`src/rtl/bot_loc_sync.sv`:
```
// bot_loc_sync: shadows RojoBot location/status and commits it to the icon stage only during vblank.
module bot_loc_sync #(
  parameter logic [7:0] RESET_LOCX = 8'd64,
  parameter logic [7:0] RESET_LOCY = 8'd64,
  parameter logic [7:0] RESET_INFO = 8'd0,
  parameter int         OVR_W      = 8
) (
  input  logic             clk,
  input  logic             resetn,
  input  logic [7:0]       LocX_in,
  input  logic [7:0]       LocY_in,
  input  logic [7:0]       BotInfo_in,
  input  logic             upd_sysregs,
  input  logic             video_vblank,
  input  logic             IO_INT_ACK,
  output logic [7:0]       LocX_reg,
  output logic [7:0]       LocY_reg,
  output logic [7:0]       BotInfo_reg,
  output logic             IO_BotUpdt_Sync,
  output logic             commit_stb,
  output logic             pending,
  output logic [OVR_W-1:0] overrun_cnt
);
  typedef enum logic {IDLE, PEND} state_t;
  state_t r_state, w_next;
  logic [7:0] r_sx, r_sy, r_si;
  logic w_commit;
  assign pending  = (r_state == PEND);
  assign w_commit = pending && video_vblank;
  always_ff @(posedge clk or negedge resetn)
    if (!resetn) r_state <= IDLE;
    else         r_state <= w_next;
  // A strobe arriving in the commit cycle refills the shadow, so we stay in PEND.
  always_comb begin
    w_next = r_state;
    w_next = (r_state == IDLE) ? (upd_sysregs ? PEND : IDLE)
                               : ((video_vblank && !upd_sysregs) ? IDLE : PEND);
  end
  always_ff @(posedge clk or negedge resetn) begin
    if (!resetn) begin
      r_sx            <= RESET_LOCX;
      r_sy            <= RESET_LOCY;
      r_si            <= RESET_INFO;
      LocX_reg        <= RESET_LOCX;
      LocY_reg        <= RESET_LOCY;
      BotInfo_reg     <= RESET_INFO;
      IO_BotUpdt_Sync <= 1'b0;
      commit_stb      <= 1'b0;
      overrun_cnt     <= '0;
    end else begin
      commit_stb <= w_commit;
      if (w_commit) begin
        LocX_reg    <= r_sx;
        LocY_reg    <= r_sy;
        BotInfo_reg <= r_si;
      end
      if (upd_sysregs) begin
        r_sx <= LocX_in;
        r_sy <= LocY_in;
        r_si <= BotInfo_in;
      end
      if (upd_sysregs && pending && !w_commit && overrun_cnt != '1)
        overrun_cnt <= overrun_cnt + 1'b1;
      IO_BotUpdt_Sync <= upd_sysregs | (IO_BotUpdt_Sync & ~IO_INT_ACK);
    end
  end
endmodule

```
`config.mk`:
```
export PLATFORM = ihp-sg13g2
export DESIGN_NAME = bot_loc_sync
export DESIGN_NICKNAME = d
export VERILOG_FILES = /design/src/rtl/bot_loc_sync.sv
export SDC_FILE = /design/constraint.sdc
export NUM_CORES = 1
export LEC_CHECK = 0
export ABC_AREA = 0
export BUFFER_PORTS_ARGS = -buffer_cell sg13g2_buf_1
export CORE_MARGIN = 20
export CORE_UTILIZATION = 35
export DETAILED_ROUTE_END_ITERATION = 8
export PLACE_DENSITY = 0.68
export REMOVE_ABC_BUFFERS = 1
export SLEW_MARGIN = 10
export SYNTH_ARGS = -nofsm -noshare
export SYNTH_HDL_FRONTEND = slang
export SYNTH_SLANG_ARGS = --single-unit
```
`constraint.sdc`:
```
create_clock -name clk -period 1.1 [get_ports clk]
set_input_delay 0.11 -clock clk [delete_from_list [all_inputs] [get_ports clk]]
set_output_delay 0.11 -clock clk [all_outputs]
set_load 0.01 [all_outputs]
```
==> results of run 1 <==
-- layout by cell type, fill, tap and decap left out, types with 3 or more instances in the layout --
cell type | netlist | final
nand2_1 | 6 | 6
dlygate4sd3_1 | 0 | 25
mux2_1 | 53 | 53
buf_2 | 3 | 3
inv_1 | 10 | 15
buf_8 | 1 | 18
nor2_1 | 3 | 3
nand2b_1 | 3 | 3
dfrbpq_1 | 59 | 59
buf_1 | 2 | 80
-- kinds of logic after synthesis --
family / count (synthesis) / share of synthesized area, %
flip-flops: 59 / 68.1
multiplexers: 54 / 23.1
AND/OR/NAND/NOR: 21 / 4.70
buffers and inverters: 16 / 2.82
AO/OA/AOI/OAI: 5 / 1.24
-- power by group through the flow --
stage,Sequential (mW),Clock (mW),Combinational [mW]
floorplan,3.49,0,0.280
global placement,3.47,0,0.598
detailed placement,3.48,0,0.608
CTS,3.46,1.77,0.667
global route,3.49,1.86,0.722
finish,3.45,1.72,0.647
-- layer usage --
metal / up-vias / track usage (%) / wire, um
Metal1: 832 / - / -
Metal2: 623 / 12.7 / 4060
Metal3: 2 / 8.01 / 3560
Metal4: 0 / 0 / 10
Metal5: - / 0 / 0
-- final cells by class --
class                      instances  area share, %
clock buffer                      17           6.92
timing repair buffer             110           18.8
clock inverter                     5          0.481
inverter                          10          0.962
sequential                        59           51.1
multi-input combinational         80           21.8
-- worst reg2reg max path, stage by stage, from the launching register on --
cell      delay [ps]
dfrbpq_1         230
nand4_1          290
o21ai_1          170
mux2_2           130
-- per-stage QoR --
step / util (%) / power (mW) / hold slack, ps / setup slack, ps
2_1_floorplan: - / 3.77 / 207 / 183
3_3_place_gp: 41.5 / 4.07 / 297 / 187
3_5_place_dp: 41.5 / 4.09 / 300 / 169
4_1_cts: 48.7 / 5.89 / 16.0 / 152
5_1_grt: 48.7 / 6.07 / 21.1 / 27.5
6_report: 48.7 / 5.82 / 25.3 / 171
-- timing repair --
action	CTS	global route
hold buffers	25	0
endpoints found under the hold margin	25	0
resized for setup	0	0
-- worst min-delay path by stage --
stage,startpoint,end,slack (ps)
after floorplan,resetn,BotInfo_reg[0]$_DFFE_PN0P_,210
after global placement,LocY_in[2],r_sy[2]$_DFFE_PN0P_,300
after detailed placement,LocX_in[5],r_sx[5]$_DFFE_PN0P_,300
after CTS,video_vblank,pending$_DFF_PN0_,20
after global routing,video_vblank,pending$_DFF_PN0_,20
final,video_vblank,pending$_DFF_PN0_,30
==> summary.txt, run 1 <==
Outcome
  • Status: finished with violations
  • Failing checks: fanout limit

Critical path
  • CP Depth: 3
  • Cells on worst reg2reg path: 3
  • Crit path capture: overrun_cnt[1]$_DFFE_PN0P_
  • Worst setup EP type: register
  • Setup crit start: overrun_cnt[6]$_DFFE_PN0P_
  • Crit path kind: reg2reg
  • Reg-to-Reg Start: overrun_cnt[6]$_DFFE_PN0P_
  • Worst path top cell family by delay: simple AND/OR/NAND/NOR gates
  • Flop2flop setup slack: 170 ps
  • Cell Chain, Critical Path: nand4_1 -> o21ai_1 -> mux2_2
  • WP buf/inv: 0
  • Max incr delay on CP: 290 ps
  • Worst Path Arrival: 1140 ps
  • FF-to-FF End: overrun_cnt[1]$_DFFE_PN0P_
  • CP Max Fanout: 6
  • CP Launch Type: register
  • CP Data Required Time: 1310 ps
  • Critical-path top delay cell: nand4_1

CTS
  • Root Buffer: buf_4
  • Max Root-Sink Buffers: 2
  • Worst-skew pair later-pin latency: 330 ps
  • H-tree depth: 4
  • CTS tree: done
  • Clock net sink count: 59
  • Clock slew at reported path FFs: 30 ps
  • Setup bufs post-CTS: 0
  • CTS Buf Count: 17

Power and ir drop
  • Internal power: 4.78 mW
  • Seq pwr share: 59.3%
  • Switching Share: 17.9%
  • Leak: 418 nW
  • Clk pwr share: 29.6%
  • NetSw: 1.04 mW
  • Pwr per Cell Area: 1030 mW/mm2
  • Maximum VDD drop: 12,400 uV
  • Combinational fraction of design power: 11.1%

Die
  • Die Y: 150 um
  • Starting Density: 36.5%
  • Full die area: 0.0225 mm2
  • Core ar.: 0.0116 mm2
  • Ports: 64
  • Die width: 150 um
  • Std-Cell Rows: 28
  • Tap Cells: 0

Route
  • Initial DRC count: 44
  • Routed Antenna Nets: 0
  • DRC violations left: 0
  • Drt wl/cell: 27.2 um
  • Drt via density: 5.19
  • DRT Pass-1 Iters: 3
  • Total wire length: 7.63 mm
  • DR vias: 1,457

Placed design
  • GP Congestion: 0.526
  • Port bufs: 63
  • Post-DP HPWL: 5.69 mm
  • Placed cell count: 234
  • DP Area: 0.00483 mm2

Logic synthesis
  • Avg Inst Size Synth: 27.4 um2
  • Netlist cell types: 20
  • Count leader, synth: dfrbpq_1
  • Cell taking the most area after synthesis: dfrbpq_1
  • Synth top area cells: dfrbpq_1, mux2_1, inv_1
  • Synth cell count leaders: dfrbpq_1, mux2_1, inv_1
  • Area share of the largest cell type after synthesis: 68.1%
  • Syn. warnings: 1
  • Synth Register Bits: 59
  • Cell area after synthesis: 0.00424 mm2
  • Register area share after synthesis: 68.1%
  • Top_reg_cell synth: dfrbpq_1
  • Mapped Cells: 155

Global routing
  • Initial antenna violation count: 0
  • Pin count of the biggest net entering global routing: 17
  • Global-route wire length before repair: 11.8 mm
  • Gr ovfl total: 0
  • GRT Util Overall: 5.04%
  • Vias in the first global route: 1,736

STA
  • Final hold violations: 0
  • RSZ-0062 raised after global routing: no
  • Clk_skew: 3.06 ps
  • Rel. slew slack: 88.5%
  • Worst-margin pin slew: 288 ps
  • Number of setup violations in the final report: 0
  • Max-fanout violation count: 1
  • TNS Setup: 0 ps
  • Final Critical Period: 929 ps
  • Final cycle utilization of the critical path: 84.4%
  • F_max: 1.08 GHz
  • Max Slew Vio Count: 0

Min path
  • HP Class: in2reg
  • Min-Delay Path Depth: 3

Layout
  • Register area: 0.00289 mm2
  • Antenna cells: 0
  • Ratio of cells with drive above 1 in the final layout: 9.61%
  • Syn-to-layout area delta: 33.4%
  • Post-route insts no fill: 281
  • Multi-input gate area: 0.00123 mm2
  • Nets: 307
  • FILL cells: 651
  • Final non-filler cell area: 0.00566 mm2

Flow run
  • Max-Cap Viols: 0
(Power assumes the default switching activity.)
==> inputs of run 2 (changes only) <==
--- a/config.mk
+++ b/config.mk
@@ -5,12 +5,12 @@
 export SDC_FILE = /design/constraint.sdc
 export NUM_CORES = 1
 export LEC_CHECK = 0
-export ABC_AREA = 0
+export ABC_AREA = 1
 export BUFFER_PORTS_ARGS = -buffer_cell sg13g2_buf_1
 export CORE_MARGIN = 20
 export CORE_UTILIZATION = 35
 export DETAILED_ROUTE_END_ITERATION = 8
-export PLACE_DENSITY = 0.68
+export PLACE_DENSITY = 0.7
 export REMOVE_ABC_BUFFERS = 1
 export SLEW_MARGIN = 10
 export SYNTH_ARGS = -nofsm -noshare
==> constraint.sdc (replaced) <==
create_clock -name clk -period 0.8 [get_ports clk]
set_input_delay 0.08 -clock clk [delete_from_list [all_inputs] [get_ports clk]]
set_output_delay 0.08 -clock clk [all_outputs]
set_load 0.01 [all_outputs]
==> run 2 against run 1 <==
  * The flow finishes with violations (fanout limit, setup timing)
  * Die area rose by 1.8%
  * Critical path depth rose by 5
  * First-iteration DRC count rose by 2.3%
  * Flip-flop and latch count did not move
  * Total power rose by 34%
  * Maximum frequency fell by 2.1%
  * Global-route usage rose by 0.22 points
  * Highest routed layer unchanged
==> summary.txt, run 2 <==
Outcome
  • Status: finished with violations
  • Failing checks: fanout limit, setup timing

Layout
  • Nets: 421 (+37%)
  • Ratio of cells with drive above 1 in the final layout: 16.7% (+7.1 points)
  • Most frequent cells in the layout: buf_1, dfrbpq_1, nand2_1
  • Syn-to-layout area delta: 42.1%
  • Leading cell type in the layout, fill and taps excluded: buf_1
  • Antenna cells: 0 (unchanged)

Critical path
  • CP Max Fanout: 4 (-2)
  • Crit path capture: overrun_cnt[5]$_DFFE_PN0P_
  • FF-to-FF End: overrun_cnt[5]$_DFFE_PN0P_
  • CP Data Required Time: 1010 ps (-300 ps)
  • CP Launch Type: register
  • Worst Path Arrival: 1160 ps (+20 ps)
  • Worst setup EP type: register
  • Cells on worst reg2reg path: 8 (+5)
  • Setup crit start: overrun_cnt[2]$_DFFE_PN0P_
  • Crit path kind: reg2reg
  • Flop2flop setup slack: -150 ps (-320 ps)
  • Reg-to-Reg Start: overrun_cnt[2]$_DFFE_PN0P_

Die
  • Tap Cells: 0 (unchanged)
  • Core ar.: 0.0117 mm2 (+0.87%)
  • Full die area: 0.0229 mm2 (+1.8%)
  • Starting Density: 37.0% (+0.55 points)
  • Die Y: 151 um (+0.87%)
  • Die width: 151 um (+0.87%)
  • Std-Cell Rows: 28 (unchanged)
  • Ports: 64 (unchanged)

STA
  • Number of setup violations in the final report: 9 (+9)
  • Clk_skew: 2.79 ps (-0.276 ps)
  • Final hold violations: 0 (unchanged)
  • Fin worst setup slack: -149 ps (-320 ps)
  • Max-fanout violation count: 1 (unchanged)
  • Rel. slew slack: 92.7% (+4.1 points)
  • Final cycle utilization of the critical path: 119% (+34 points)
  • Max Slew Vio Count: 0 (unchanged)
  • Worst-margin pin slew: 184 ps (-104 ps)
  • TNS Setup: -873 ps (-873 ps)
  • F_max: 1.05 GHz (-2.1%)
  • Final Critical Period: 949 ps (+20.1 ps)
  • RSZ-0062 raised after global routing: yes

Global routing
  • Global-route wire length before repair: 13.5 mm (+14%)
  • Vias in the first global route: 2,157 (+24%)
  • Gr ovfl total: 0 (unchanged)
  • Initial antenna violation count: 0 (unchanged)
  • GRT Util Overall: 5.26% (+0.22 points)
  • Pin count of the biggest net entering global routing: 17 (unchanged)

Power and ir drop
  • Total power: 7.79 mW (+34%)
  • Switching Share: 18.1% (+0.21 points)
  • Combinational fraction of design power: 11.9% (+0.8 points)
  • NetSw: 1.41 mW (+35%)
  • Internal power: 6.38 mW (+34%)
  • Maximum VDD drop: 17,300 uV (+39%)
  • Clk pwr share: 30.1% (+0.5 points)
  • Leak: 390 nW (-6.5%)
  • Pwr per Cell Area: 1260 mW/mm2 (+23%)
  • Seq pwr share: 57.9% (-1.4 points)

CTS
  • Clock net sink count: 59 (unchanged)
  • CTS Buf Count: 17 (unchanged)
  • Clock slew at reported path FFs: 30 ps (about the same)
  • H-tree depth: 4 (unchanged)
  • Root Buffer: buf_4
  • Worst-skew pair later-pin latency: 320 ps (about the same)
  • CTS tree: done
  • Max Root-Sink Buffers: 2 (unchanged)

Route
  • Initial DRC count: 45 (+2.3%)
  • Drt wl/cell: 21.5 um (-21%)
  • Routed Antenna Nets: 0 (unchanged)
  • DR vias: 1,950 (+34%)
  • DRT Pass-1 Iters: 4 (+1)
  • Total wire length: 8.48 mm (+11%)
  • Drt via density: 4.94 (-4.8%)
  • DRC violations left: 0 (unchanged)

Logic synthesis
  • Avg Inst Size Synth: 17.9 um2 (-35%)
  • Area share of the largest cell type after synthesis: 66.5% (-1.6 points)
  • Syn. warnings: 1 (unchanged)
  • Register area share after synthesis: 66.5% (-1.6 points)
  • Synth top area cells: dfrbpq_1, nand2_1, o21ai_1
  • Top_reg_cell synth: dfrbpq_1
  • Cell taking the most area after synthesis: dfrbpq_1
  • Cell area after synthesis: 0.00435 mm2 (+2.4%)
  • Count leader, synth: nand2_1
  • Netlist cell types: 17 (-15%)
  • Synth cell count leaders: nand2_1, dfrbpq_1, o21ai_1
  • Mapped Cells: 243 (+57%)
  • Synth Register Bits: 59 (unchanged)

Placed design
  • Post-DP HPWL: 6.46 mm (+14%)
  • Port bufs: 63 (unchanged)
  • GP Congestion: 0.529 (+0.65%)

Min path
  • HP Class: in2async

Flow run
  • Max-Cap Viols: 0 (unchanged)
run 2: cell types whose count changed after synthesis, moves of 7 or more:
cell	change
buf_1	+7
inv_1	+22
nand2_1	+56
nand3_1	+7
o21ai_1	+45
mux2_1	-53
run 2: what timing repair did:
item / 4_1_cts / 5_1_grt
gates resized for setup: 4 / 23
hold buffers: 28 / 0
endpoints found under the hold margin: 26 / 0
setup buffers: 1 / 4
pin swaps: 1 / 4
endpoints found under the setup margin: 16 / 36
run 2: layout make-up:
cell class	instances	area, um2
Clock inverter	5	27.2
Sequential cell	59	2900
Fill cell	668	5560
Timing Repair Buffer	141	1460
Multi-Input combinational cell	138	1200
Clock buffer	17	392
Inverter	35	196
run 2: how the worst min path moves through the flow:
stage               start  slack (ps)                       to
5_1_grt            resetn          40  LocY_reg[0]$_DFFE_PN0P_
2_1_floorplan  LocX_in[6]         150      r_sx[6]$_DFFE_PN1P_
6_report           resetn          60  LocY_reg[0]$_DFFE_PN0P_
3_3_place_gp   LocX_in[6]         210      r_sx[6]$_DFFE_PN1P_
3_5_place_dp   LocX_in[6]         230      r_sx[6]$_DFFE_PN1P_
4_1_cts            resetn          50  LocY_reg[0]$_DFFE_PN0P_
run 2: metrics by stage:
step	hold slack [ps]	area, um2	util (%)	worst slack, ps	cells
floorplan	152	4260	-	-425	232
global placement	211	5180	44.1	-45.3	341
detailed placement	226	5180	44.1	-104	341
CTS	48.5	6070	51.7	-100	392
global route	41.1	6180	52.6	-197	395
finish	58.9	6180	52.6	-149	395
run 2: cell families (layout without fill, tap and decap cells):
| logic type | after synthesis | count (layout) | share of synthesized area (%) |
|---|---|---|---|
| buf+inv | 46 | 198 | 6.56 |
| simple gates | 82 | 82 | 14.7 |
| compound gates | 52 | 52 | 10.9 |
| flops | 59 | 59 | 66.5 |
| xor+xnor | 4 | 4 | 1.34 |
run 2: metal layers:
layer	part of all wire (%)	wire [um]	GRT usage (%)
Metal5	0	0	0
Metal4	0.48	41	0
Metal3	46	3910	8.98
Metal2	53	4520	12.4
run 2: worst max-delay path: stages (launching register included):
cell and delay, ps:
dfrbpq_1 180, inv_1 40, nor3_2 150, nand4_1 170, buf_1 120, buf_8 80
nand2_2 30, nand2_2 40, nand2_2 30
run 2: power groups by stage:
stage               clock, mW  sequential [mW]  combinational (mW)
finish                   2.35             4.51               0.930
floorplan                   0             4.61               0.279
global placement            0             4.53               0.786
global route             2.53             4.54                1.05
detailed placement          0             4.54               0.807
CTS                      2.39             4.50               0.906
==> inputs of run 3 (changes only) <==
--- a/config.mk
+++ b/config.mk
@@ -10,8 +10,9 @@
 export CORE_MARGIN = 20
 export CORE_UTILIZATION = 35
 export DETAILED_ROUTE_END_ITERATION = 8
-export PLACE_DENSITY = 0.7
+export PLACE_DENSITY = 0.63
 export REMOVE_ABC_BUFFERS = 1
+export SKIP_LAST_GASP = 1
 export SLEW_MARGIN = 10
 export SYNTH_ARGS = -nofsm -noshare
 export SYNTH_HDL_FRONTEND = slang
==> constraint.sdc (replaced) <==
create_clock -name clk -period 0.8 [get_ports clk]
set_input_delay 0.16 -clock clk [delete_from_list [all_inputs] [get_ports clk]]
set_output_delay 0.16 -clock clk [all_outputs]
set_load 0.01 [all_outputs]
==> run 3 against run 2 <==
  * The run still ends with fanout limit, setup timing unresolved
  * First-iteration DRC count up 110%
  * Clock power about the same
  * Total power up 5.5%
  * Setup slack better by 31 ps
  * Worst hold slack worse by 48 ps
  * Die area unchanged
  * Core utilization up 3.6 points
  * Critical path type is now reg2out
  * Routed wire length up 7.2%
  * Final cell count up 3.3%
  * Flip-flop and latch count unchanged
  * Sequential power up 1%
  * Non-clock buffer count up 13
==> summary.txt, run 3 (synthesized netlist as in run 2, its figures left out) <==
Critical path
  • Max incr delay on CP: 190 ps (about the same)
  • Most used cell, CP: buf_8
  • Worst Path Arrival: 760 ps (-400 ps)
  • WP buf/inv: 3 (unchanged)
  • CP Launch Type: register
  • Reg-to-Reg Start: overrun_cnt[1]$_DFFE_PN0P_
  • Crit path kind: reg2out
  • CP Data Required Time: 640 ps (-370 ps)
  • CP Max Fanout: 4 (unchanged)
  • Cell Chain, Critical Path: buf_1 -> buf_8 -> buf_8
  • Worst setup EP type: output port
  • Critical-path top delay cell: dfrbpq_2
  • Cells on worst reg2reg path: 7 (-1)
  • Worst path top cell family by delay: buffers and inverters
  • FF-to-FF End: overrun_cnt[4]$_DFFE_PN0P_
  • Flop2flop setup slack: -70 ps (+80 ps)

STA
  • Number of setup violations in the final report: 15 (+6)
  • Rel. slew slack: 92.4% (-0.23 points)
  • Final Critical Period: 918 ps (-31.3 ps)
  • Fin worst setup slack: -118 ps (+31.3 ps)
  • Hold WS: 11.2 ps (-47.7 ps)
  • F_max: 1.09 GHz (+3.4%)
  • TNS Setup: -762 ps (+111 ps)
  • Max Slew Vio Count: 0 (unchanged)
  • Final cycle utilization of the critical path: 115% (-3.9 points)
  • RSZ-0062 raised after global routing: yes
  • Final hold violations: 0 (unchanged)
  • Worst-margin pin slew: 190 ps (+5.71 ps)
  • Clk_skew: 2.78 ps (-0.0104 ps)
  • Max-fanout violation count: 1 (unchanged)

CTS
  • Worst-skew pair later-pin latency: 330 ps (about the same)
  • Root Buffer: buf_4
  • Clock slew at reported path FFs: 30 ps (about the same)
  • CTS Buf Count: 17 (unchanged)
  • H-tree depth: 4 (unchanged)
  • CTS tree: done
  • Max Root-Sink Buffers: 2 (unchanged)
  • Clock net sink count: 59 (unchanged)

Route
  • WL Metal3: 3.74 mm (-4.4%)
  • Routed Antenna Nets: 0 (unchanged)
  • Initial DRC count: 96 (+110%)
  • Drt via density: 5.10 (+3.3%)
  • WL Metal2: 5.24 mm (+16%)
  • DRC violations left: 0 (unchanged)
  • Max Used Layer: Metal4
  • Routed Metal4 length: 102 um (+150%)
  • Total wire length: 9.09 mm (+7.2%)
  • Drt wl/cell: 22.3 um (+3.8%)
  • DRT Pass-1 Iters: 4 (unchanged)
  • DR vias: 2,080 (+6.7%)

Die
  • Die width: 151 um (unchanged)
  • Ports: 64 (unchanged)
  • Core ar.: 0.0117 mm2 (unchanged)
  • Tap Cells: 0 (unchanged)
  • Die Y: 151 um (unchanged)
  • Full die area: 0.0229 mm2 (unchanged)
  • Starting Density: 37.0% (unchanged)
  • Std-Cell Rows: 28 (unchanged)

Global routing
  • Pin count of the biggest net entering global routing: 17 (unchanged)
  • Vias in the first global route: 2,131 (-1.2%)
  • GRT Util Overall: 5.42% (+0.16 points)
  • Global-route wire length before repair: 13.7 mm (+1.7%)
  • Initial antenna violation count: 0 (unchanged)
  • Gr ovfl total: 0 (unchanged)

Min path
  • Min-Delay Path Depth: 3
  • Hold EP: r_sx[0]$_DFFE_PN0P_
  • Hold path startpoint: LocX_in[0]
  • HP Class: in2reg

Power and ir drop
  • Maximum VDD drop: 17,300 uV (about the same)
  • Leak: 382 nW (-2.2%)
  • Pwr per Cell Area: 1250 mW/mm2 (-1.2%)
  • Total power: 8.22 mW (+5.5%)

Placed design
  • Pre-CTS WS: -78.5 ps (+25.8 ps)
  • Post-DP HPWL: 6.50 mm (+0.67%)
  • DP Area: 0.00521 mm2 (+0.60%)
  • Port bufs: 63 (unchanged)
  • GP Congestion: 0.522 (-1.3%)

Flow run
  • Max-Cap Viols: 0 (unchanged)

Layout
  • Nets: 434 (+3.1%)
  • Most frequent cells in the layout: buf_1, nand2_1, o21ai_1
  • Leading cell type in the layout, fill and taps excluded: buf_1
  • Antenna cells: 0 (unchanged)
  • Final non-filler cell area: 0.00659 mm2 (+6.8%)
  • Syn-to-layout area delta: 51.7%
  • Ratio of cells with drive above 1 in the final layout: 27.5% (+11 points)

Outcome
  • Status: finished with violations
  • Failing checks: fanout limit, setup timing
-- run 3: worst max path at each step --
stage                                       to  slack (ps)                        from  cells past startpoint
floorplan           BotInfo_reg[0]$_DFFE_PN0P_        -430           pending$_DFF_PN0_                      2
global placement    overrun_cnt[6]$_DFFE_PN0P_         -50                 upd_sysregs                      7
detailed placement  overrun_cnt[6]$_DFFE_PN0P_         -80                 upd_sysregs                      7
CTS                             overrun_cnt[1]         -90  overrun_cnt[1]$_DFFE_PN0P_                      2
global route                    overrun_cnt[1]        -180  overrun_cnt[1]$_DFFE_PN0P_                      3
finish                          overrun_cnt[1]        -120  overrun_cnt[1]$_DFFE_PN0P_                      3
-- run 3: layout make-up --
class	instances	area (um2)
timing repair buffer	154	1850
sequential	59	2930
multi-input combinational	138	1190
clock inverter	5	27.2
inverter	35	203
clock buffer	17	392
fill	631	5140
-- run 3: repair_timing --
| action | in CTS | in global routing |
|---|---|---|
| resized for setup | 38 | 55 |
| pin swaps | 2 | 3 |
| setup buffers | 6 | 16 |
| endpoints found under the hold margin | 23 | 0 |
| hold buffers | 23 | 0 |
| endpoints found under the setup margin | 24 | 48 |
| gates cloned | 0 | 0 |
-- run 3: report_power, final --
group          internal (mW)  total (mW)  switching (mW)
clock network           1.52        2.35           0.830
logic                  0.751        1.30           0.550
registers               4.44        4.56           0.120
total                   6.71        8.22            1.50
-- run 3: per-layer routing --
metal	GRT usage (%)	vias up
Metal4	0	0
Metal1	-	1145
Metal5	0	-
Metal2	13.6	908
Metal3	8.66	27
-- run 3: per-stage QoR --
step                      std cells  util [%]
after floorplan                 232         -
after global placement          343      44.4
after detailed placement        343      44.4
after CTS                       394      52.8
after global routing            408      56.2
final                           408      56.2
-- run 3: worst register-to-register path: cells and delay by family, from the launching register on --
family | cells | stage delay, ps
flops | 1 | 190
buf+inv | 1 | 120
simple gates | 6 | 440
